This design was run with a modified .lib file in place of the original IHP SG13G2 PDK's. Gate delays, capacitances and power were changed (see the excerpt below), so these are not the results of the original IHP SG13G2. The PDK's .lef, .gds and wire RC files are unchanged.

**config.mk**
```make
export PLATFORM = ihp-sg13g2
export DESIGN_NAME = window_gen_3x3_flat
export DESIGN_NICKNAME = d
export VERILOG_FILES = /design/src/rtl/window_gen_3x3_if.sv /design/src/rtl/window_gen_3x3.sv /design/src/flat_wrapper.sv
export SDC_FILE = /design/constraint.sdc
export NUM_CORES = 1
export LEC_CHECK = 0
export ABC_AREA = 1
export ABC_CLOCK_PERIOD_IN_PS = 6020
export CORE_AREA = 35 35 353 356
export CTS_CLUSTER_DIAMETER = 120
export DETAILED_ROUTE_END_ITERATION = 16
export DIE_AREA = 0 0 388 391
export DONT_BUFFER_PORTS = 1
export GPL_TIMING_DRIVEN = 0
export LIB_FILES = /design/modified/sg13g2_stdcell_typ_1p20V_25C.lib
export SYNTH_ARGS = -nofsm -noshare
export SYNTH_HDL_FRONTEND = slang
export SYNTH_SLANG_ARGS = --single-unit
```
**constraint.sdc**
```tcl
create_clock -name clock -period 6.02 [get_ports clock]
set_input_delay 0.602 -clock clock [delete_from_list [all_inputs] [get_ports clock]]
set_output_delay 0.602 -clock clock [all_outputs]
set_load 0.05 [all_outputs]
```
**src/rtl/window_gen_3x3_if.sv**
```systemverilog
// Stream-in / window-out bundle for window_gen_3x3.
// master = the window generator itself, slave = the pixel source / window consumer side.
interface window_gen_3x3_if #(
    parameter int CNT_WIDTH = 16
);
    logic                 in_valid;
    logic                 in_ready;
    logic [7:0]           in_pixel;
    logic                 in_sof;

    logic [7:0]           pixel_pp, pixel_p0, pixel_pm;
    logic [7:0]           pixel_0p, pixel_00, pixel_0m;
    logic [7:0]           pixel_mp, pixel_m0, pixel_mm;
    logic                 on_edge;
    logic                 out_valid;
    logic [CNT_WIDTH-1:0] out_x;
    logic [CNT_WIDTH-1:0] out_y;
    logic                 frame_done;
    logic                 sof_error;

    modport master (
        input  in_valid, in_pixel, in_sof,
        output in_ready,
        output pixel_pp, pixel_p0, pixel_pm, pixel_0p, pixel_00, pixel_0m,
        output pixel_mp, pixel_m0, pixel_mm,
        output on_edge, out_valid, out_x, out_y, frame_done, sof_error
    );

    modport slave (
        output in_valid, in_pixel, in_sof,
        input  in_ready,
        input  pixel_pp, pixel_p0, pixel_pm, pixel_0p, pixel_00, pixel_0m,
        input  pixel_mp, pixel_m0, pixel_mm,
        input  on_edge, out_valid, out_x, out_y, frame_done, sof_error
    );
endinterface

```
**src/rtl/window_gen_3x3.sv**
```systemverilog
// Raster pixel stream -> 3x3 window generator with self-inserted pad column/row.
// Optional WINDOW_GEN_FRAME_CNT_EN adds a 16-bit completed-frame counter output.
module window_gen_3x3 #(
    parameter int IMG_WIDTH  = 16,
    parameter int IMG_HEIGHT = 16,
    parameter int CNT_WIDTH  = 16
) (
    input logic              clock,
    input logic              reset,
    window_gen_3x3_if.master bus
`ifdef WINDOW_GEN_FRAME_CNT_EN
    ,
    output logic [15:0]      frame_count
`endif
);
    localparam int AW = $clog2(IMG_WIDTH + 1);
    localparam logic [CNT_WIDTH-1:0] ONE    = CNT_WIDTH'(1);
    localparam logic [CNT_WIDTH-1:0] C_LAST = CNT_WIDTH'(IMG_WIDTH - 1);
    localparam logic [CNT_WIDTH-1:0] C_PAD  = CNT_WIDTH'(IMG_WIDTH);
    localparam logic [CNT_WIDTH-1:0] R_PAD  = CNT_WIDTH'(IMG_HEIGHT);

    typedef enum logic [2:0] {S_IDLE, S_RUN, S_PAD_COL, S_FLUSH, S_DONE} state_t;

    state_t                  state_q, state_d;
    logic [CNT_WIDTH-1:0]    c_q, c_d, r_q, r_d;
    logic [1:0][2:0][7:0]    hist_q, hist_d;
    logic [2:0][2:0][7:0]    win_q, win_d;
    logic                    out_valid_q, out_valid_d;
    logic                    on_edge_q, on_edge_d;
    logic [CNT_WIDTH-1:0]    out_x_q, out_x_d, out_y_q, out_y_d;
    logic                    sof_error_q, sof_error_d;

    logic [7:0]              lb1_q [IMG_WIDTH+1];
    logic [7:0]              lb2_q [IMG_WIDTH+1];

    logic                    in_ready, accept, restart, proc, emit;
    logic [CNT_WIDTH-1:0]    pc, pr;
    logic [7:0]              pv;
    logic [AW-1:0]           pa;
    logic [2:0][7:0]         new_col;

    assign in_ready = reset && (state_q == S_IDLE || state_q == S_RUN || state_q == S_DONE);
    assign accept   = bus.in_valid && in_ready;

    // Next-state / beat selection. (pc, pr, pv) is the virtual-grid beat processed this cycle.
    always_comb begin
        state_d = state_q;
        c_d     = c_q;
        r_d     = r_q;
        restart = 1'b0;
        proc    = 1'b0;
        pc      = c_q;
        pr      = r_q;
        pv      = 8'h00;
        case (state_q)
            S_IDLE, S_DONE: begin
                state_d = S_IDLE;
                c_d     = '0;
                r_d     = '0;
                restart = accept && bus.in_sof;
            end
            S_RUN: begin
                if (accept && bus.in_sof) begin
                    restart = 1'b1;
                end else if (accept) begin
                    proc = 1'b1;
                    pv   = bus.in_pixel;
                    if (c_q == C_LAST) begin
                        c_d     = C_PAD;
                        state_d = S_PAD_COL;
                    end else begin
                        c_d = c_q + ONE;
                    end
                end
            end
            S_PAD_COL: begin
                proc    = 1'b1;
                c_d     = '0;
                r_d     = r_q + ONE;
                state_d = (r_q + ONE == R_PAD) ? S_FLUSH : S_RUN;
            end
            S_FLUSH: begin
                proc = 1'b1;
                if (c_q == C_PAD) begin
                    c_d     = '0;
                    state_d = S_DONE;
                end else begin
                    c_d = c_q + ONE;
                end
            end
            default: state_d = S_IDLE;
        endcase
        // A sof beat always becomes (0,0), whether it opens a frame or abandons one.
        if (restart) begin
            proc    = 1'b1;
            pc      = '0;
            pr      = '0;
            pv      = bus.in_pixel;
            c_d     = ONE;
            r_d     = '0;
            state_d = S_RUN;
        end
    end

    assign pa      = pc[AW-1:0];
    assign new_col = {pv, lb1_q[pa], lb2_q[pa]};
    assign emit    = proc && (pc != '0) && (pr != '0);

    // Window = two previously processed columns plus the column just formed; held while idle.
    always_comb begin
        hist_d      = proc ? {new_col, hist_q[1]} : hist_q;
        win_d       = emit ? {new_col, hist_q[1], hist_q[0]} : win_q;
        out_valid_d = emit;
        out_x_d     = emit ? pc - ONE : out_x_q;
        out_y_d     = emit ? pr - ONE : out_y_q;
        on_edge_d   = emit ? (pc == ONE || pc == C_PAD || pr == ONE || pr == R_PAD) : on_edge_q;
        sof_error_d = restart && (state_q == S_RUN);
    end

    always_ff @(posedge clock or negedge reset) begin
        if (!reset) begin
            state_q     <= S_IDLE;
            c_q         <= '0;
            r_q         <= '0;
            hist_q      <= '0;
            win_q       <= '0;
            out_valid_q <= 1'b0;
            on_edge_q   <= 1'b0;
            out_x_q     <= '0;
            out_y_q     <= '0;
            sof_error_q <= 1'b0;
        end else begin
            state_q     <= state_d;
            c_q         <= c_d;
            r_q         <= r_d;
            hist_q      <= hist_d;
            win_q       <= win_d;
            out_valid_q <= out_valid_d;
            on_edge_q   <= on_edge_d;
            out_x_q     <= out_x_d;
            out_y_q     <= out_y_d;
            sof_error_q <= sof_error_d;
        end
    end

    // lb1 holds row r-1, lb2 row r-2 at each column; contents are don't-care after reset.
    always_ff @(posedge clock) begin
        if (proc) begin
            lb2_q[pa] <= lb1_q[pa];
            lb1_q[pa] <= pv;
        end
    end

`ifdef WINDOW_GEN_FRAME_CNT_EN
    logic [15:0] frame_count_q, frame_count_d;

    always_comb frame_count_d = (state_q == S_DONE) ? frame_count_q + 16'd1 : frame_count_q;

    always_ff @(posedge clock or negedge reset) begin
        if (!reset) frame_count_q <= '0;
        else        frame_count_q <= frame_count_d;
    end

    assign frame_count = frame_count_q;
`endif

    assign bus.in_ready   = in_ready;
    assign bus.pixel_pp   = win_q[2][2];
    assign bus.pixel_p0   = win_q[2][1];
    assign bus.pixel_pm   = win_q[2][0];
    assign bus.pixel_0p   = win_q[1][2];
    assign bus.pixel_00   = win_q[1][1];
    assign bus.pixel_0m   = win_q[1][0];
    assign bus.pixel_mp   = win_q[0][2];
    assign bus.pixel_m0   = win_q[0][1];
    assign bus.pixel_mm   = win_q[0][0];
    assign bus.on_edge    = on_edge_q;
    assign bus.out_valid  = out_valid_q;
    assign bus.out_x      = out_x_q;
    assign bus.out_y      = out_y_q;
    assign bus.frame_done = (state_q == S_DONE);
    assign bus.sof_error  = sof_error_q;
endmodule

```
**src/flat_wrapper.sv**
```systemverilog
// flat-port wrapper written by rule: the top's interface ports become plain ports
module window_gen_3x3_flat 
#(
    parameter int IMG_WIDTH  = 16,
    parameter int IMG_HEIGHT = 16,
    parameter int CNT_WIDTH  = 16
)
  (clock, reset, bus_in_valid, bus_in_pixel, bus_in_sof, bus_in_ready, bus_pixel_pp, bus_pixel_p0, bus_pixel_pm, bus_pixel_0p, bus_pixel_00, bus_pixel_0m, bus_pixel_mp, bus_pixel_m0, bus_pixel_mm, bus_on_edge, bus_out_valid, bus_out_x, bus_out_y, bus_frame_done, bus_sof_error);
  window_gen_3x3_if #(.CNT_WIDTH(CNT_WIDTH)) bus_i ();
  input logic clock;
  input logic reset;
  input wire logic [$bits(bus_i.in_valid)-1:0] bus_in_valid;
  input wire logic [$bits(bus_i.in_pixel)-1:0] bus_in_pixel;
  input wire logic [$bits(bus_i.in_sof)-1:0] bus_in_sof;
  output wire logic [$bits(bus_i.in_ready)-1:0] bus_in_ready;
  output wire logic [$bits(bus_i.pixel_pp)-1:0] bus_pixel_pp;
  output wire logic [$bits(bus_i.pixel_p0)-1:0] bus_pixel_p0;
  output wire logic [$bits(bus_i.pixel_pm)-1:0] bus_pixel_pm;
  output wire logic [$bits(bus_i.pixel_0p)-1:0] bus_pixel_0p;
  output wire logic [$bits(bus_i.pixel_00)-1:0] bus_pixel_00;
  output wire logic [$bits(bus_i.pixel_0m)-1:0] bus_pixel_0m;
  output wire logic [$bits(bus_i.pixel_mp)-1:0] bus_pixel_mp;
  output wire logic [$bits(bus_i.pixel_m0)-1:0] bus_pixel_m0;
  output wire logic [$bits(bus_i.pixel_mm)-1:0] bus_pixel_mm;
  output wire logic [$bits(bus_i.on_edge)-1:0] bus_on_edge;
  output wire logic [$bits(bus_i.out_valid)-1:0] bus_out_valid;
  output wire logic [$bits(bus_i.out_x)-1:0] bus_out_x;
  output wire logic [$bits(bus_i.out_y)-1:0] bus_out_y;
  output wire logic [$bits(bus_i.frame_done)-1:0] bus_frame_done;
  output wire logic [$bits(bus_i.sof_error)-1:0] bus_sof_error;
  assign bus_i.in_valid = bus_in_valid;
  assign bus_i.in_pixel = bus_in_pixel;
  assign bus_i.in_sof = bus_in_sof;
  assign bus_in_ready = bus_i.in_ready;
  assign bus_pixel_pp = bus_i.pixel_pp;
  assign bus_pixel_p0 = bus_i.pixel_p0;
  assign bus_pixel_pm = bus_i.pixel_pm;
  assign bus_pixel_0p = bus_i.pixel_0p;
  assign bus_pixel_00 = bus_i.pixel_00;
  assign bus_pixel_0m = bus_i.pixel_0m;
  assign bus_pixel_mp = bus_i.pixel_mp;
  assign bus_pixel_m0 = bus_i.pixel_m0;
  assign bus_pixel_mm = bus_i.pixel_mm;
  assign bus_on_edge = bus_i.on_edge;
  assign bus_out_valid = bus_i.out_valid;
  assign bus_out_x = bus_i.out_x;
  assign bus_out_y = bus_i.out_y;
  assign bus_frame_done = bus_i.frame_done;
  assign bus_sof_error = bus_i.sof_error;
  window_gen_3x3 #(.IMG_WIDTH(IMG_WIDTH), .IMG_HEIGHT(IMG_HEIGHT), .CNT_WIDTH(CNT_WIDTH)) u_core (.clock(clock), .reset(reset), .bus(bus_i));
endmodule
```
**ihp-sg13g2_excerpts/config.mk**
```make
# From ihp-sg13g2/config.mk (excerpt)
# The design's config.mk overrides what is set with ?=.
export DONT_USE_CELLS += \
sg13g2_lgcp_1 \
sg13g2_sighold \
sg13g2_slgcp_1 \
sg13g2_dfrbp_2
export IO_PLACER_V ?= Metal2
export IO_PLACER_H ?= Metal3
export MIN_ROUTING_LAYER    ?= Metal2
export MAX_ROUTING_LAYER    ?= Metal5
```
**ihp-sg13g2_excerpts/tech.lef**
```lef
# From ihp-sg13g2/lef/sg13g2_tech.lef (excerpt)
LAYER Metal1
  TYPE ROUTING ;
  DIRECTION HORIZONTAL ;
  PITCH 0.42 ;
  WIDTH 0.16 ;
END Metal1
LAYER Metal2
  TYPE ROUTING ;
  DIRECTION VERTICAL ;
  PITCH 0.48 ;
  WIDTH 0.20 ;
END Metal2
LAYER Metal3
  TYPE ROUTING ;
  DIRECTION HORIZONTAL ;
  PITCH 0.42 ;
  WIDTH 0.20 ;
END Metal3
LAYER Metal4
  TYPE ROUTING ;
  DIRECTION VERTICAL ;
  PITCH 0.48 ;
  WIDTH 0.20 ;
END Metal4
LAYER Metal5
  TYPE ROUTING ;
  DIRECTION HORIZONTAL ;
  PITCH 0.42 ;
  WIDTH 0.20 ;
END Metal5
# From ihp-sg13g2/lef/sg13g2_stdcell.lef (excerpt)
SITE CoreSite
  CLASS CORE ;
  SIZE 0.48 BY 3.78 ;
END CoreSite
```
**ihp-sg13g2_excerpts/setRC.tcl**
```tcl
# From ihp-sg13g2/setRC.tcl (excerpt)
# kohm/um and pF/um, for estimates until the routed wires are extracted.
set_layer_rc -layer Metal2 -resistance 2.53519E-03 -capacitance 1.69121E-04
set_layer_rc -layer Metal3 -resistance 1.54329E-03 -capacitance 1.82832E-04
set_layer_rc -layer Metal4 -resistance 6.31424E-04 -capacitance 1.66454E-04
set_layer_rc -layer Metal5 -resistance 6.84051E-04 -capacitance 8.57431E-05
set_wire_rc -signal -resistance 2.07259E-03 -capacitance 1.73072E-04
set_wire_rc -clock -resistance 2.48603E-03 -capacitance 1.44812E-04
```
**ihp-sg13g2_excerpts/modified/cells.lib**
```liberty
/* Modified .lib (not the original IHP SG13G2 values) */
/* Excerpt of the modified library that the flow read. Cells: for some kinds of gate, the type with
   the most instances after synthesis of run 1. It also covers part of the worst setup path after
   layout of run 1. Some of that path's arcs have their delay table, with only the index points near
   the path's slews and loads. Where several tables fit an arc's edges, the slowest sets its delay;
   tables that set no delay on this path are left out. The other tables are samples, cut to their
   first index points. Other cells, attributes and tables are omitted. */
/* /design/modified/sg13g2_stdcell_typ_1p20V_25C.lib (modified) */
library (sg13g2_stdcell_typ_1p20V_25C) {
  delay_model : table_lookup;
  capacitive_load_unit (1,pf);
  leakage_power_unit : "1pW";
  time_unit : "1ns";
  voltage_unit : "1V";
  nom_voltage : 1.2;
  power_lut_template (POWER_7x7ds1) {
    variable_1 : input_transition_time;
    variable_2 : total_output_net_capacitance;
  }
  lu_table_template (TIMING_DELAY_7x7ds1) {
    variable_1 : input_net_transition;
    variable_2 : total_output_net_capacitance;
  }
  power_lut_template (passive_POWER_7x1ds1) {
    variable_1 : input_transition_time;
  }
  cell (sg13g2_a21oi_1) {
    area : 9.072;
    cell_leakage_power : 88.1473;
    pin (Y) {
      direction : "output";
      function : "!((A1*A2)+B1)";
      max_capacitance : 0.3;
    }
    pin (A1) {
      direction : "input";
      capacitance : 0.00331531;
    }
    pin (A2) {
      direction : "input";
      capacitance : 0.00335444;
    }
    pin (B1) {
      direction : "input";
      capacitance : 0.00316612;
    }
  }
  cell (sg13g2_a21oi_2) {
    area : 14.5152;
    pin (Y) {
      direction : "output";
      function : "!((A1*A2)+B1)";
      max_capacitance : 0.6;
      timing () {
        related_pin : "A1";
        timing_sense : negative_unate;
        timing_type : combinational;
        cell_rise (TIMING_DELAY_7x7ds1) {
          index_1 ("0.0186, 0.0966, 0.174");
          index_2 ("0.001, 0.0468");
          values ( \
            "0.0465312, 0.194587", \
            "0.0733547, 0.229873", \
            "0.0874612, 0.259443" \
          );
        }
      }
    }
    pin (A1) {
      direction : "input";
      capacitance : 0.00639434;
    }
    pin (A2) {
      direction : "input";
      capacitance : 0.00668831;
    }
    pin (B1) {
      direction : "input";
      capacitance : 0.00620412;
    }
  }
  cell (sg13g2_and3_1) {
    area : 12.7008;
    cell_leakage_power : 180.394;
    pin (X) {
      direction : "output";
      function : "(A*B*C)";
      max_capacitance : 0.3;
      timing () {
        related_pin : "A";
        timing_sense : positive_unate;
        timing_type : combinational;
        cell_rise (TIMING_DELAY_7x7ds1) {
          index_1 ("0.0186, 0.0966, 0.174");
          index_2 ("0.001, 0.0234, 0.039");
          values ( \
            "0.122265, 0.225091, 0.284881", \
            "0.165512, 0.269032, 0.329214", \
            "0.196995, 0.302603, 0.362814" \
          );
        }
      }
    }
    pin (A) {
      direction : "input";
      capacitance : 0.00200322;
    }
    pin (B) {
      direction : "input";
      capacitance : 0.00198638;
    }
    pin (C) {
      direction : "input";
      capacitance : 0.00199276;
    }
  }
  cell (sg13g2_buf_1) {
    area : 7.2576;
    cell_leakage_power : 90.4599;
    pin (X) {
      direction : "output";
      function : "A";
      max_capacitance : 0.3;
    }
    pin (A) {
      direction : "input";
      capacitance : 0.00255763;
    }
  }
  cell (sg13g2_buf_2) {
    area : 9.072;
    pin (X) {
      direction : "output";
      function : "A";
      max_capacitance : 0.6;
      timing () {
        related_pin : "A";
        timing_sense : positive_unate;
        timing_type : combinational;
        cell_rise (TIMING_DELAY_7x7ds1) {
          index_1 ("0.0186, 0.0966");
          index_2 ("0.0468, 0.078");
          values ( \
            "0.169111, 0.227756", \
            "0.220729, 0.27931" \
          );
        }
      }
    }
    pin (A) {
      direction : "input";
      capacitance : 0.00295976;
    }
  }
  cell (sg13g2_dfrbpq_1) {
    area : 48.9888;
    cell_leakage_power : 418.623;
    pin (Q) {
      direction : "output";
      function : "IQ";
      max_capacitance : 0.3;
      timing () {
        related_pin : "CLK";
        timing_sense : non_unate;
        timing_type : rising_edge;
        cell_fall (TIMING_DELAY_7x7ds1) {
          index_1 ("0.0186, 0.0966");
          index_2 ("0.001, 0.0234, 0.039");
          values ( \
            "0.219085, 0.296948, 0.346098", \
            "0.272489, 0.350531, 0.399876" \
          );
        }
      }
    }
    pin (CLK) {
      direction : "input";
      capacitance : 0.00329592;
      internal_power () {
        rise_power (passive_POWER_7x1ds1) {
          index_1 ("0.0186, 0.0966");
          values ( \
            "0.0185586, 0.0179096" \
          );
        }
      }
    }
    pin (D) {
      direction : "input";
      capacitance : 0.00168935;
    }
    pin (RESET_B) {
      direction : "input";
      capacitance : 0.00605313;
    }
    ff (IQ,IQN) {
      clear : "RESET_B'";
      clocked_on : "CLK";
      next_state : "D";
    }
  }
  cell (sg13g2_inv_1) {
    area : 5.4432;
    cell_leakage_power : 60.4831;
    pin (Y) {
      direction : "output";
      function : "!(A)";
      max_capacitance : 0.3;
    }
    pin (A) {
      direction : "input";
      capacitance : 0.00346961;
    }
  }
  cell (sg13g2_inv_4) {
    area : 10.8864;
    pin (Y) {
      direction : "output";
      function : "!(A)";
      max_capacitance : 1.2;
      timing () {
        related_pin : "A";
        timing_sense : negative_unate;
        timing_type : combinational;
        cell_rise (TIMING_DELAY_7x7ds1) {
          index_1 ("0.0966, 0.174, 0.3294, 0.6408");
          index_2 ("0.001, 0.0936");
          values ( \
            "0.0500163, 0.204187", \
            "0.0611331, 0.258147", \
            "0.0739867, 0.341631", \
            "0.0881609, 0.462334" \
          );
        }
      }
    }
    pin (A) {
      direction : "input";
      capacitance : 0.0135775;
    }
  }
  cell (sg13g2_mux2_1) {
    area : 18.144;
    cell_leakage_power : 243.876;
    pin (X) {
      direction : "output";
      function : "(!S*A0)+(S*A1)";
      max_capacitance : 0.3;
      timing () {
        related_pin : "A0";
        timing_sense : positive_unate;
        timing_type : combinational;
        cell_rise (TIMING_DELAY_7x7ds1) {
          index_1 ("0.0186, 0.0966");
          index_2 ("0.001, 0.0234, 0.039");
          values ( \
            "0.0902045, 0.170837, 0.221519", \
            "0.130753, 0.211765, 0.262558" \
          );
        }
      }
    }
    pin (A0) {
      direction : "input";
      capacitance : 0.00300299;
    }
    pin (A1) {
      direction : "input";
      capacitance : 0.00311538;
    }
    pin (S) {
      direction : "input";
      capacitance : 0.00545433;
    }
  }
  cell (sg13g2_nand2_1) {
    area : 7.2576;
    cell_leakage_power : 64.9965;
    pin (Y) {
      direction : "output";
      function : "!(A*B)";
      max_capacitance : 0.3;
      internal_power () {
        related_pin : "B";
        rise_power (POWER_7x7ds1) {
          index_1 ("0.0186, 0.0966");
          index_2 ("0.001, 0.0234, 0.039");
          values ( \
            "0.00358694, 0.00385824, 0.00381286", \
            "0.00330642, 0.00360792, 0.00361748" \
          );
        }
      }
    }
    pin (A) {
      direction : "input";
      capacitance : 0.0024819;
    }
    pin (B) {
      direction : "input";
      capacitance : 0.00256118;
    }
  }
  cell (sg13g2_nand2_2) {
    area : 10.8864;
    pin (Y) {
      direction : "output";
      function : "!(A*B)";
      max_capacitance : 0.6;
      timing () {
        related_pin : "A";
        timing_sense : negative_unate;
        timing_type : combinational;
        cell_fall (TIMING_DELAY_7x7ds1) {
          index_1 ("0.0186, 0.0966, 0.174, 0.3294");
          index_2 ("0.001, 0.0468");
          values ( \
            "0.0305349, 0.141336", \
            "0.0535306, 0.186874", \
            "0.0665053, 0.226427", \
            "0.0839691, 0.288659" \
          );
        }
      }
    }
    pin (A) {
      direction : "input";
      capacitance : 0.00480879;
    }
    pin (B) {
      direction : "input";
      capacitance : 0.00491329;
    }
  }
  cell (sg13g2_nor2_1) {
    area : 7.2576;
    cell_leakage_power : 116.093;
    pin (Y) {
      direction : "output";
      function : "!(A+B)";
      max_capacitance : 0.3;
      timing () {
        related_pin : "A";
        timing_sense : negative_unate;
        timing_type : combinational;
        cell_rise (TIMING_DELAY_7x7ds1) {
          index_1 ("0.0186, 0.0966, 0.174");
          index_2 ("0.001, 0.0234, 0.039");
          values ( \
            "0.0755062, 0.311251, 0.472853", \
            "0.118099, 0.367272, 0.529418", \
            "0.141242, 0.416153, 0.580367" \
          );
        }
      }
    }
    pin (A) {
      direction : "input";
      capacitance : 0.00288865;
    }
    pin (B) {
      direction : "input";
      capacitance : 0.00277311;
    }
  }
  cell (sg13g2_o21ai_1) {
    area : 9.072;
    cell_leakage_power : 129.173;
    pin (Y) {
      direction : "output";
      function : "!((A1+A2)*B1)";
      max_capacitance : 0.3;
      timing () {
        related_pin : "B1";
        timing_sense : negative_unate;
        timing_type : combinational;
        when : "(!A1 * A2)";
        cell_rise (TIMING_DELAY_7x7ds1) {
          index_1 ("0.0966, 0.174");
          index_2 ("0.001, 0.0234, 0.039");
          values ( \
            "0.049992, 0.147256, 0.200681", \
            "0.0625123, 0.18345, 0.241251" \
          );
        }
      }
      internal_power () {
        related_pin : "B1";
        rise_power (POWER_7x7ds1) {
          index_1 ("0.0186, 0.0966, 0.174");
          index_2 ("0.001, 0.0234, 0.039");
          values ( \
            "0.00255469, 0.00332939, 0.00331789", \
            "0.00232333, 0.00297335, 0.00303214", \
            "0.00254701, 0.00275514, 0.00296083" \
          );
        }
      }
    }
    pin (A1) {
      direction : "input";
      capacitance : 0.00397843;
    }
    pin (A2) {
      direction : "input";
      capacitance : 0.00394191;
    }
    pin (B1) {
      direction : "input";
      capacitance : 0.00378736;
    }
  }
  cell (sg13g2_tiehi) {
    area : 7.2576;
    cell_leakage_power : 46.4529;
    pin (L_HI) {
      direction : "output";
      function : "1";
    }
  }
  cell (sg13g2_xor2_1) {
    area : 14.5152;
    cell_leakage_power : 286.466;
    pin (X) {
      direction : "output";
      function : "(A^B)";
      max_capacitance : 0.3;
      timing () {
        related_pin : "A";
        timing_sense : non_unate;
        timing_type : combinational;
        cell_rise (TIMING_DELAY_7x7ds1) {
          index_1 ("0.0186, 0.0966, 0.174");
          index_2 ("0.001, 0.0234");
          values ( \
            "0.0822167, 0.266934", \
            "0.122275, 0.313274", \
            "0.14679, 0.352282" \
          );
        }
      }
    }
    pin (A) {
      direction : "input";
      capacitance : 0.00471112;
    }
    pin (B) {
      direction : "input";
      capacitance : 0.0042112;
    }
  }
}
```
The following results are with the modified .lib, not the original.
### The excerpt's cells in the synthesized netlist of run 1

Instances and area
* nand2_1: number 551, total area 3998.9 um^2
* dfrbpq_1: number 462, total area 22632.8 um^2
* o21ai_1: number 453, total area 4109.6 um^2
* inv_1: number 239, total area 1300.9 um^2
* a21oi_1: number 171, total area 1551.3 um^2
* nor2_1: number 126, total area 914.5 um^2
* buf_1: number 83, total area 602.4 um^2
* buf_2: number 55, total area 499.0 um^2
* mux2_1: number 12, total area 217.7 um^2
* nand2_2: number 12, total area 130.6 um^2
* xor2_1: number 6, total area 87.1 um^2
* inv_4: number 5, total area 54.4 um^2
* a21oi_2: number 2, total area 29.0 um^2
* and3_1: number 2, total area 25.4 um^2
* tiehi: number 1, total area 7.3 um^2
* other types (19): number 315, total area 3929.8 um^2
* total: number 2495, total area 40090.8 um^2

### Worst setup path after layout of run 1, arc by arc

Extracted parasitics: loads include the wires, and delays are computed at the effective capacitance, not at the whole load.

* kind: register to register
* launch clock arrival: 0.4801 ns

Arcs
* dfrbpq_1: pins CLK to Q, transitions rise to fall, wire delay to the input 0.0000 ns, input slew 0.0343 ns, fanout 1, load 0.0133 pF, arc delay 0.2724 ns, output arrival 0.7525 ns
* buf_8: pins A to X, transitions fall to fall, wire delay to the input 0.0002 ns, input slew 0.0695 ns, fanout 5, load 0.0242 pF, arc delay 0.1280 ns, output arrival 0.8806 ns
* a21oi_2: pins A1 to Y, transitions fall to rise, wire delay to the input 0.0002 ns, input slew 0.0346 ns, fanout 2, load 0.0152 pF, arc delay 0.0982 ns, output arrival 0.9790 ns
* nand3_1: pins A to Y, transitions rise to fall, wire delay to the input 0.0001 ns, input slew 0.0945 ns, fanout 2, load 0.0183 pF, arc delay 0.2007 ns, output arrival 1.1799 ns
* inv_4: pins A to Y, transitions fall to rise, wire delay to the input 0.0002 ns, input slew 0.1920 ns, fanout 5, load 0.0277 pF, arc delay 0.1216 ns, output arrival 1.3017 ns
* nand2_2: pins A to Y, transitions rise to fall, wire delay to the input 0.0004 ns, input slew 0.0990 ns, fanout 1, load 0.0108 pF, arc delay 0.0824 ns, output arrival 1.3846 ns
* buf_8: pins A to X, transitions fall to fall, wire delay to the input 0.0002 ns, input slew 0.0609 ns, fanout 7, load 0.0704 pF, arc delay 0.1441 ns, output arrival 1.5288 ns
* buf_16: pins A to X, transitions fall to fall, wire delay to the input 0.0007 ns, input slew 0.0556 ns, fanout 3, load 0.0170 pF, arc delay 0.1120 ns, output arrival 1.6415 ns
* buf_1: pins A to X, transitions fall to fall, wire delay to the input 0.0002 ns, input slew 0.0274 ns, fanout 8, load 0.0631 pF, arc delay 0.2675 ns, output arrival 1.9092 ns
* nand2_1: pins A to Y, transitions fall to rise, wire delay to the input 0.0011 ns, input slew 0.2662 ns, fanout 1, load 0.0050 pF, arc delay 0.0938 ns, output arrival 2.0041 ns
* buf_2: pins A to X, transitions rise to rise, wire delay to the input 0.0000 ns, input slew 0.0779 ns, fanout 5, load 0.0600 pF, arc delay 0.2317 ns, output arrival 2.2358 ns
* buf_4: pins A to X, transitions rise to rise, wire delay to the input 0.0031 ns, input slew 0.1721 ns, fanout 3, load 0.0243 pF, arc delay 0.2160 ns, output arrival 2.4549 ns
* [2 not listed]
* buf_1: pins A to X, transitions rise to rise, wire delay to the input 0.0003 ns, input slew 0.1234 ns, fanout 8, load 0.0770 pF, arc delay 0.4095 ns, output arrival 3.4307 ns
* a21oi_1: pins A2 to Y, transitions rise to fall, wire delay to the input 0.0005 ns, input slew 0.4244 ns, fanout 1, load 0.0069 pF, arc delay 0.1858 ns, output arrival 3.6170 ns
* o21ai_1: pins B1 to Y, transitions fall to rise, wire delay to the input 0.0001 ns, input slew 0.1159 ns, fanout 1, load 0.0091 pF, arc delay 0.0905 ns, output arrival 3.7075 ns
* nand4_1: pins A to Y, transitions rise to fall, wire delay to the input 0.0001 ns, input slew 0.1551 ns, fanout 1, load 0.0033 pF, arc delay 0.1297 ns, output arrival 3.8373 ns
* nand3_1: pins B to Y, transitions fall to rise, wire delay to the input 0.0000 ns, input slew 0.1036 ns, fanout 1, load 0.0207 pF, arc delay 0.1425 ns, output arrival 3.9799 ns
* nand3_1: pins A to Y, transitions rise to fall, wire delay to the input 0.0006 ns, input slew 0.1362 ns, fanout 1, load 0.0062 pF, arc delay 0.1254 ns, output arrival 4.1059 ns
* o21ai_1: pins B1 to Y, transitions fall to rise, wire delay to the input 0.0001 ns, input slew 0.1087 ns, fanout 1, load 0.0052 pF, arc delay 0.0710 ns, output arrival 4.1770 ns
* buf_4: pins A to X, transitions rise to rise, wire delay to the input 0.0000 ns, input slew 0.0929 ns, fanout 3, load 0.0343 pF, arc delay 0.1848 ns, output arrival 4.3618 ns
* buf_1: pins A to X, transitions rise to rise, wire delay to the input 0.0006 ns, input slew 0.0686 ns, fanout 8, load 0.0795 pF, arc delay 0.3916 ns, output arrival 4.7540 ns
* buf_8: pins A to X, transitions rise to rise, wire delay to the input 0.0027 ns, input slew 0.4377 ns, fanout 3, load 0.0534 pF, arc delay 0.2597 ns, output arrival 5.0164 ns
* buf_1: pins A to X, transitions rise to rise, wire delay to the input 0.0008 ns, input slew 0.0727 ns, fanout 8, load 0.0854 pF, arc delay 0.4166 ns, output arrival 5.4337 ns
* a21oi_1: pins A1 to Y, transitions rise to fall, wire delay to the input 0.0023 ns, input slew 0.4696 ns, fanout 1, load 0.0046 pF, arc delay 0.1712 ns, output arrival 5.6071 ns

* data arrival time: 5.6071 ns
* data required time: 6.2828 ns
* slack: 0.6757 ns

The following results are with the modified .lib, not the original.
==> results of run 1 <==
-- synthesized netlist by cell type, drive strengths merged --
library cell / instances
xnor2: 4
a21o: 4
a22oi: 4
and3: 2
nand2b: 41
tiehi: 1
nand2: 563
nand3b: 4
o21ai: 453
nor4: 2
mux2: 12
nor2: 132
inv: 265
a221oi: 3
nand4: 47
nor2b: 1
nand3: 99
buf: 209
and2: 2
a21oi: 173
dfrbpq: 462
xor2: 6
nor3: 6
-- sequential cells by signal, indices dropped and copies added, names as in the netlist, 16 cells and up --
| register | count |
|---|---|
| u_core.hist_q | 48 |
| u_core.r_q | 16 |
| u_core.c_q | 16 |
| u_core.lb2_q | 136 |
| u_core.lb1_q | 136 |
| u_core.bus.out_y | 16 |
| u_core.bus.out_x | 16 |
-- critical path, delay by kind of cell (launching register included) --
family	cells	cell delay, ps
flops	1	270
buf+inv	14	3450
compound gates	5	620
simple gates	6	770
-- worst max-delay path by stage --
stage	startpoint	cells past startpoint	end
after floorplan	bus_in_valid	20	u_core.bus.out_x[0]$_DFFE_PN0P_
after global placement	reset	16	u_core.hist_q[30]$_DFFE_PN0P_
after detailed placement	reset	23	u_core.lb2_q[9][7]$_DFFE_PP_
after CTS	u_core.state_q[0]$_DFFE_PN0P_	25	u_core.lb2_q[8][7]$_DFFE_PP_
after global routing	u_core.state_q[2]$_DFFE_PN0P_	25	u_core.lb2_q[6][7]$_DFFE_PP_
final	u_core.state_q[2]$_DFFE_PN0P_	25	u_core.lb2_q[14][7]$_DFFE_PP_
-- area by class of cell --
cell class	instances	area (um^2)	share of cell area (%)
repair buffers	149	1080	2.31
tie cells	272	1970	4.21
plain buffers	209	2650	5.64
multi-input cells	1558	13300	28.3
inverters	265	1530	3.27
clock buffers	83	3760	8.03
flip-flops and latches	462	22600	48.3
-- power by group through the flow --
stage / clock (mW) / sequential [mW] / combinational (mW)
after floorplan: 0 / 9.90 / 2.43
after global placement: 0 / 10.1 / 3.32
after detailed placement: 0 / 10.1 / 3.64
after CTS: 3.70 / 10.0 / 3.66
after global routing: 3.82 / 10.1 / 4.00
final: 3.70 / 9.99 / 3.71
-- layer usage --
layer / vias up / share of wire [%] / GRT usage [%]
Metal4: 33 / 5.3 / 0.574
Metal5: - / 0.35 / 0.0518
Metal1: 9202 / - / -
Metal2: 8761 / 47 / 19.8
Metal3: 673 / 47 / 14.9
-- logic make-up (layout without fill, tap and decap cells) --
group	Yosys count	count (layout)	share of synthesized area (%)
and+or+nand+nor	899	899	17.7
DFF	462	462	56.5
xor gates and xnor gates	10	10	0.362
other	1	272	0.0181
muxes	12	12	0.543
buffers and inverters	474	706	10.4
AOI/OAI and AO/OA	637	637	14.5
-- through the flow --
stage	util [%]	total power [mW]	hold slack, ps	area (um^2)
final	46.5	17.4	304	46900
after detailed placement	42.8	13.7	377	43100
after global routing	46.5	17.9	314	46900
after floorplan	-	12.3	358	42100
after global placement	41.7	13.4	372	42100
after CTS	46.5	17.4	363	46900
==> reports/metrics.cfg, run 1 <==
[sta]
finalCriticalPeriod_ps = 5340
setup_slack_ps = 676
rsz0062_at_grt = no
relSlewSlack_pct = 71.2
setup_viol = 0
finalSetupTns_ps = 0
worstMarginPinSlew_ps = 721
max_freq_mhz = 187
slew_viol_final = 0
fin_skew_ps = 15.6
drv_fanout = 1
hold_viol_final = 0
finalCritPeriodShare_pct = 88.8

[outcome]
violations = fanout limit
status = finished, violations left

[logic_synthesis]
yosysWarnings = 1
synthCells = 2495
yosysUniqueCellTypes = 34
yosysSeqAreaShare_pct = 56.5
synth.top_cell.area_share_pct = 56.5
yosysTopAreaCell = dfrbpq_1
synth.avg_cell_area_um2 = 16.1
syn_area_um2 = 40100
synthTopCellsByArea = dfrbpq_1 (56%), o21ai_1 (10%), nand2_1 (10%), a21oi_1 (3.9%), inv_1 (3.2%)
synth_seq_cells = 462

[cells_and_area]
nets = 3005
final_cell_mix = nand2_1 (551), dfrbpq_1 (462), o21ai_1 (453)
n_antenna_cell = 0
layout_commonest_cell = nand2_1
area.growth.synth_to_final_pct = 17.0
drive_above_1_share_pct = 8.54
num-fill-cells = 5845
final_cells = 2998

[routing]
wire_per_inst_um = 34.6
drtIter0Drc = 1377
ant_nets = 0
totalWireLength_um = 104000
route.metal3.wl_um = 48700
dr.pass1.iters = 5
metal4_length_um = 5460
vias_per_cell = 6.23
drc_errors = 0
num_vias = 18669
drt-metal2-wl_um = 49100

[cts]
clock-sinks = 462
cts_buffer_depth = 3
root_buffer = buf_16
htree_levels = 4
post_cts_resized = 0
hold_buffers = 0
post-cts-setup-buffers = 0
clk_pin_slew_worst_paths_ps = 40
clock_latency_ps = 480
numCtsBuffers = 76
cts_tree = built

[critical_path]
r2r_slack_ps = 680
required_ps = 6280
worstSetupPathType = flip-flop to flip-flop
r2r-end = u_core.lb2_q[14][7]$_DFFE_PP_
slowest_delay_ps = 420
cp_slowest_cell = buf_1
crit_fanout = 8
cp-end-kind = flip-flop
worstSetupStartpointType = flip-flop
reg2reg_depth = 25
crit_arrival_ps = 5610
timing.rr.start = u_core.state_q[2]$_DFFE_PN0P_
crit_path_frequent_cell = buf_1

[floorplan]
core_um2 = 101000
die-width_um = 388
tap_cells = 0
ios = 121
initial_utilization_pct = 39.7
rows = 84
die_area_um2 = 152000
die_h_um = 391

[grt]
grt_pass1_wl_um = 150000
antenna_found_initial = 0
globalRouteOverflowTotal = 0
track_usage_pct = 8.72
grt_pass1_vias = 18665
grt_start_max_net_pins = 193

[place]
portBuffers = 0
routabilityCongestion = 0.532
dp.cells = 2915
dp_hpwl_um = 81700
pre_cts_ws_ps = 485

[power_and_ir_drop]
p_per_area_nw_per_um2 = 371
p_leak_nw = 2970
pwr-share-seq_pct = 57.4
p_switching_mw = 4.03
p_int_mw = 13.4
max-vdd-ir-drop_uv = 9780
combPwrFrac_pct = 21.3
swShare_pct = 23.2
clockPowerShare_pct = 21.3

[run]
drv_cap = 0

[worst_hold_path]
min_path_type = input pin to asynchronous set/reset pin

(Power assumes the default switching activity.)
==> run 2, diff against run 1 <==
RECOVER_POWER = 50   (was not set)
The following results are with the modified .lib, not the original.
==> run 2 against run 1 <==
Net effect:
- the flow still finishes with violations (fanout limit)
- die area unchanged
- global-route usage unchanged
- first-iteration DRC count decreased by 7.7%
- routed wire length about the same
- utilization decreased by 0.11 points
- worst setup slack got worse by 89 ps
- critical path depth unchanged
- maximum frequency decreased by 1.6%
- worst hold slack got worse by 6.1 ps
- via count decreased by 0.26%
- combinational power about the same
- sequential cell count unchanged
- largest power group unchanged
==> reports/metrics.cfg, run 2 (synthesis gave the netlist of run 1 again) <==
[routing]
drtIter0Drc = 1271  ; was 1377
drc_errors = 0  ; unchanged
num_vias = 18621  ; was 18669
vias_per_cell = 6.21  ; was 6.23
dr.pass1.iters = 5  ; unchanged
wire_per_inst_um = 34.6  ; about the same
ant_nets = 0  ; unchanged
metal4_length_um = 5300  ; was 5460 um
totalWireLength_um = 104000  ; about the same
route.metal3.wl_um = 48700  ; about the same
drt-metal2-wl_um = 49300  ; was 49100 um

[cells_and_area]
n_antenna_cell = 0  ; unchanged
drive_above_1_share_pct = 7.64  ; was 8.54%
final_cells = 2998  ; unchanged
largestRegisters = u_core.lb1_q x136, u_core.lb2_q x136, u_core.hist_q x48  ; unchanged
num-fill-cells = 5862  ; was 5845
layout_commonest_cell = nand2_1  ; unchanged
area.growth.synth_to_final_pct = 16.7  ; was 17.0%
regArea_um2 = 22600  ; unchanged
final_cell_mix = nand2_1 (552), dfrbpq_1 (462), o21ai_1 (453)  ; was nand2_1 (551), dfrbpq_1 (462), o21ai_1 (453)
nets = 3005  ; unchanged
multi_input_area_um2 = 13300  ; about the same
final_util_pct = 46.4  ; was 46.5%

[floorplan]
die_area_um2 = 152000  ; unchanged
tap_cells = 0  ; unchanged
die_h_um = 391  ; unchanged
core_um2 = 101000  ; unchanged
rows = 84  ; unchanged
ios = 121  ; unchanged
die-width_um = 388  ; unchanged
initial_utilization_pct = 39.7  ; unchanged

[sta]
hold_viol_final = 0  ; unchanged
relSlewSlack_pct = 71.5  ; was 71.2%
fin_skew_ps = 15.2  ; was 15.6 ps
drv_fanout = 1  ; unchanged
finalSetupTns_ps = 0  ; unchanged
rsz0062_at_grt = no  ; unchanged
slew_viol_final = 0  ; unchanged
setup_viol = 0  ; unchanged
max_freq_mhz = 184  ; was 187 MHz
finalCriticalPeriod_ps = 5430  ; was 5340 ps
worstMarginPinSlew_ps = 716  ; was 721 ps
finalCritPeriodShare_pct = 90.3  ; was 88.8%

[critical_path]
crit_fanout = 8  ; unchanged
crit_path_frequent_cell = buf_1  ; unchanged
slowest_delay_ps = 410  ; was 420 ps
cp-end-kind = flip-flop  ; unchanged
crit_arrival_ps = 5700  ; was 5610 ps
worstSetupStartpointType = flip-flop  ; unchanged
required_ps = 6280  ; about the same
cp_slowest_cell = buf_1  ; unchanged
worstSetupPathType = flip-flop to flip-flop  ; unchanged

[cts]
cts_tree = built  ; unchanged
htree_levels = 4  ; unchanged
clock_latency_ps = 480  ; about the same
cts_buffer_depth = 3  ; unchanged
post-cts-setup-buffers = 0  ; unchanged
clock-sinks = 462  ; unchanged
clk_pin_slew_worst_paths_ps = 40  ; about the same
hold_buffers = 0  ; unchanged
root_buffer = buf_16  ; unchanged
post_cts_resized = 0  ; unchanged
numCtsBuffers = 76  ; unchanged

[grt]
antenna_found_initial = 0  ; unchanged
globalRouteOverflowTotal = 0  ; unchanged
grt_pass1_vias = 18665  ; unchanged
grt_start_max_net_pins = 193  ; unchanged
track_usage_pct = 8.72  ; unchanged
grt_pass1_wl_um = 150000  ; unchanged

[place]
dp_hpwl_um = 81700  ; unchanged
portBuffers = 0  ; unchanged
dp.cells = 2915  ; unchanged
routabilityCongestion = 0.532  ; unchanged

[run]
drv_cap = 0  ; unchanged

[outcome]
violations = fanout limit  ; unchanged
status = finished, violations left  ; unchanged

[worst_hold_path]
min_path_type = input pin to asynchronous set/reset pin  ; unchanged

[power_and_ir_drop]
max-vdd-ir-drop_uv = 9750  ; was 9780 uV
p_per_area_nw_per_um2 = 371  ; about the same
p_leak_nw = 2970  ; about the same
finalPower_mw = 17.4  ; about the same

==> run 2: metrics by stage <==
stage	setup slack, ps	cell area, um^2	hold WS (ps)
2_1_floorplan	3160	42100	358
3_3_place_gp	2020	42100	372
3_5_place_dp	485	43100	377
4_1_cts	760	46900	363
5_1_grt	191	46800	314
6_report	587	46800	298
==> run 2: worst paths after layout <==
path,start,end,slack (ps),depth (start not counted)
worst min register to register,u_core.lb1_q[0][0]$_DFFE_PP_,u_core.lb1_q[0][0]$_DFFE_PP_,390,2
max in group asynchronous,reset,u_core.bus.pixel_pp[0]$_DFFE_PN0P_,5590,0
worst min-delay path,reset,u_core.bus.out_y[4]$_DFFE_PN0P_,300,0
worst max register to register,u_core.state_q[2]$_DFFE_PN0P_,u_core.lb2_q[6][7]$_DFFE_PP_,590,25
min in group clock,u_core.lb1_q[0][0]$_DFFE_PP_,u_core.lb1_q[0][0]$_DFFE_PP_,390,2
worst max-delay path,u_core.state_q[2]$_DFFE_PN0P_,u_core.lb2_q[6][7]$_DFFE_PP_,590,25
==> run 2: report_power, final <==
part	switching, mW	total [mW]	internal, mW
Sequential	0.793	9.99	9.20
Combinational	2.15	3.69	1.54
Clock	1.08	3.70	2.62
==> run 2: per-layer routing <==
layer / vias to the layer above / GRT usage, % / part of all wire (%)
Metal1: 9195 / - / -
Metal2: 8740 / 19.8 / 48
Metal3: 658 / 14.9 / 47
Metal4: 28 / 0.574 / 5.1
Metal5: - / 0.0518 / 0.33
==> run 2: layout make-up <==
class,count,area share [%]
buffer,209,5.50
timing repair buffer,149,2.31
clock buffer,83,8.05
tie,272,4.22
multi-input combinational,1558,28.3
sequential,462,48.4
inverter,265,3.23
==> run 2: worst max-delay path: cells and delay by family, from the launching register on <==
family | cells | cell delay (ps)
compound gates | 5 | 630
flops | 1 | 250
simple gates | 6 | 740
buf+inv | 14 | 3580
==> run 3, diff against run 2 <==
ABC_AREA = not set   (was 1)
The following results are with the modified .lib, not the original.
==> run 3 against run 2 <==
Net effect:
- the flow still finishes with violations (fanout limit)
- sequential power down 1%
- worst setup slack improved by 230 ps
- utilization fell by 0.18 points
- cell count fell by 12%
- critical endpoint is now u_core.lb2_q[0][0]$_DFFE_PP_
- largest power group unchanged
==> reports/metrics.cfg, run 3 <==
[cts]
clock-sinks = 462  ; unchanged
hold_buffers = 0  ; unchanged
post_cts_resized = 0  ; unchanged
clock_latency_ps = 480  ; about the same
htree_levels = 4  ; unchanged
cts_tree = built  ; unchanged
numCtsBuffers = 75  ; was 76
clk_pin_slew_worst_paths_ps = 40  ; about the same
cts_buffer_depth = 3  ; unchanged
post-cts-setup-buffers = 0  ; unchanged
root_buffer = buf_16  ; unchanged

[place]
portBuffers = 0  ; unchanged
routabilityCongestion = 0.540  ; was 0.532
dp.cells = 2550  ; was 2915
pre_cts_ws_ps = 930  ; was 485 ps
dp_hpwl_um = 84000  ; was 81700 um
placed_cell_area_um2 = 43200  ; was 43100 um^2

[sta]
whs_ps = 297  ; was 298 ps
drv_fanout = 1  ; unchanged
hold_viol_final = 0  ; unchanged
finalCritPeriodShare_pct = 86.4  ; was 90.3%
setup_slack_ps = 818  ; was 587 ps
finalSetupTns_ps = 0  ; unchanged
worstMarginPinSlew_ps = 1160  ; was 716 ps
fin_skew_ps = 17.0  ; was 15.2 ps
max_freq_mhz = 192  ; was 184 MHz
slew_viol_final = 0  ; unchanged
setup_viol = 0  ; unchanged
relSlewSlack_pct = 53.9  ; was 71.5%
rsz0062_at_grt = no  ; unchanged
finalCriticalPeriod_ps = 5200  ; was 5430 ps

[critical_path]
cp_slowest_cell = buf_1  ; unchanged
crit_arrival_ps = 5460  ; was 5700 ps
cp-end-kind = flip-flop  ; unchanged
required_ps = 6280  ; about the same
cp.buffers_inverters = 13  ; was 14
crit_fanout = 8  ; unchanged
worstPathCellList = buf_2, buf_4, buf_1, buf_4, buf_1, buf_4, buf_1, buf_4, buf_1, buf_2, buf_1, nand4_1, o21ai_1, a221oi_1, buf_2, buf_1, o21ai_1
slowest_delay_ps = 520  ; was 410 ps
worstSetupPathType = flip-flop to flip-flop  ; unchanged
crit_path_frequent_cell = buf_1  ; unchanged
cp_top_family = buffers and inverters  ; unchanged
worstSetupStartpointType = flip-flop  ; unchanged

[power_and_ir_drop]
finalPower_mw = 18.1  ; was 17.4 mW
max-vdd-ir-drop_uv = 5820  ; was 9750 uV
p_leak_nw = 2990  ; was 2970 nW
p_per_area_nw_per_um2 = 388  ; was 371 nW/um^2

[cells_and_area]
regArea_um2 = 22600  ; unchanged
n_antenna_cell = 0  ; unchanged
fin_area_um2 = 46600  ; was 46800 um^2
final_cells = 2632  ; was 2998
nets = 2639  ; was 3005
layout_commonest_cell = dfrbpq_1  ; was nand2_1
final_util_pct = 46.2  ; was 46.4%
multi_input_area_um2 = 14700  ; was 13300 um^2
final_cell_mix = dfrbpq_1 (462), o21ai_1 (358), nand2_1 (315)  ; was nand2_1 (552), dfrbpq_1 (462), o21ai_1 (453)
area.growth.synth_to_final_pct = 16.3  ; was 16.7%
largestRegisters = u_core.lb1_q x136, u_core.lb2_q x136, u_core.hist_q x48  ; unchanged
num-fill-cells = 5797  ; was 5862
drive_above_1_share_pct = 7.71  ; was 7.64%

[logic_synthesis]
syn_area_um2 = 40100  ; about the same
synth_seq_cells = 462  ; unchanged
yosysSeqAreaShare_pct = 56.5  ; about the same
yosysWarnings = 1  ; unchanged
yosysTopAreaCell = dfrbpq_1  ; unchanged
ys.flop_type = dfrbpq_1  ; unchanged
synth.most_common_cell = dfrbpq_1  ; was nand2_1
synth_common_cells = dfrbpq_1 (462), o21ai_1 (358), nand2_1 (315), mux2_1 (166), buf_1 (115)  ; was nand2_1 (551), dfrbpq_1 (462), o21ai_1 (453), inv_1 (239), a21oi_1 (171)
synth.top_cell.area_share_pct = 56.5  ; about the same
yosysUniqueCellTypes = 37  ; was 34
synthCells = 2118  ; was 2495
synth.avg_cell_area_um2 = 18.9  ; was 16.1 um^2
synthTopCellsByArea = dfrbpq_1 (56%), o21ai_1 (8.1%), mux2_1 (7.5%), nand2_1 (5.7%), mux4_1 (2.6%)  ; was dfrbpq_1 (56%), o21ai_1 (10%), nand2_1 (10%), a21oi_1 (3.9%), inv_1 (3.2%)

[floorplan]
die-width_um = 388  ; unchanged
die_h_um = 391  ; unchanged
core_um2 = 101000  ; unchanged
die_area_um2 = 152000  ; unchanged
ios = 121  ; unchanged
tap_cells = 0  ; unchanged
initial_utilization_pct = 39.7  ; about the same
rows = 84  ; unchanged

[run]
drv_cap = 0  ; unchanged

[routing]
drc_errors = 0  ; unchanged
drtIter0Drc = 1513  ; was 1271
wire_per_inst_um = 40.5  ; was 34.6 um
vias_per_cell = 6.80  ; was 6.21
ant_nets = 0  ; unchanged
num_vias = 17901  ; was 18621
totalWireLength_um = 107000  ; was 104000 um
dr.pass1.iters = 5  ; unchanged

[grt]
grt_start_max_net_pins = 192  ; was 193
globalRouteOverflowTotal = 0  ; unchanged
grt_pass1_vias = 17468  ; was 18665
track_usage_pct = 8.90  ; was 8.72%
antenna_found_initial = 0  ; unchanged
grt_pass1_wl_um = 150000  ; about the same

[outcome]
status = finished, violations left  ; unchanged
violations = fanout limit  ; unchanged

[worst_hold_path]
min_path_type = input pin to asynchronous set/reset pin  ; unchanged

## run 3: cell count changes after synthesis, moves of 30 or more
cell	previous run	this run
a21o_1	4	35
a21oi_1	171	103
buf_1	83	115
buf_2	55	85
inv_1	239	34
mux2_1	12	166
nand2_1	551	315
nand3_1	99	28
nand4_1	47	17
o21ai_1	453	358
## run 3: logic make-up after synthesis
family | count (synthesis) | share of synthesized area (%)
mux | 193 | 10.1
buf+inv | 275 | 6.74
xor+xnor | 30 | 1.09
compound gates | 549 | 13.2
flops | 462 | 56.5
other cells | 1 | 0.0181
simple gates | 608 | 12.4
## run 3: per-layer routing
layer / wire [um] / GRT usage [%] / vias to the layer above
Metal1: - / - / 8422
Metal2: 51200 / 21.5 / 8549
Metal3: 46100 / 13.9 / 889
Metal4: 8640 / 0.883 / 41
Metal5: 547 / 0.0676 / -
## run 3: report_power, final
part / total, mW / internal, mW / switching (mW)
logic: 4.58 / 2.28 / 2.30
clock network: 3.64 / 2.56 / 1.08
registers: 9.88 / 9.07 / 0.815
total: 18.1 / 13.9 / 4.19
## run 3: worst reg2reg max path, stage by stage, from the launching register on
cell and delay, ps:
dfrbpq_1 250, buf_2 130, buf_4 160, buf_1 430
buf_4 360, buf_1 520, buf_4 370, buf_1 340
buf_4 290, buf_1 350, buf_2 300, buf_1 380
nand4_1 190, o21ai_1 110, a221oi_1 110, buf_2 220
buf_1 310, o21ai_1 170
## run 3: path summary, 6_finish.rpt
path	startpoint	end	slack [ps]	cells past startpoint
worst max-delay path	u_core.c_q[0]$_DFFE_PN0P_	u_core.lb2_q[0][0]$_DFFE_PP_	820	17
max in group asynchronous	reset	u_core.hist_q[41]$_DFFE_PN0P_	5530	0
worst min-delay path	reset	u_core.r_q[13]$_DFFE_PN0P_	300	0
worst min register to register	u_core.lb1_q[4][6]$_DFFE_PP_	u_core.lb1_q[4][6]$_DFFE_PP_	380	2
worst max register to register	u_core.c_q[0]$_DFFE_PN0P_	u_core.lb2_q[0][0]$_DFFE_PP_	820	17
min in group clock	u_core.lb1_q[4][6]$_DFFE_PP_	u_core.lb1_q[4][6]$_DFFE_PP_	380	2
## run 3: cell type report
type | instances | area share [%]
Tie cell | 272 | 4.24
Clock inverter | 1 | 0.0156
Inverter | 35 | 0.409
Sequential cell | 462 | 48.6
Clock buffer | 81 | 7.88
Multi-Input combinational cell | 1380 | 31.6
Timing Repair Buffer | 161 | 2.51
Buffer | 240 | 4.80
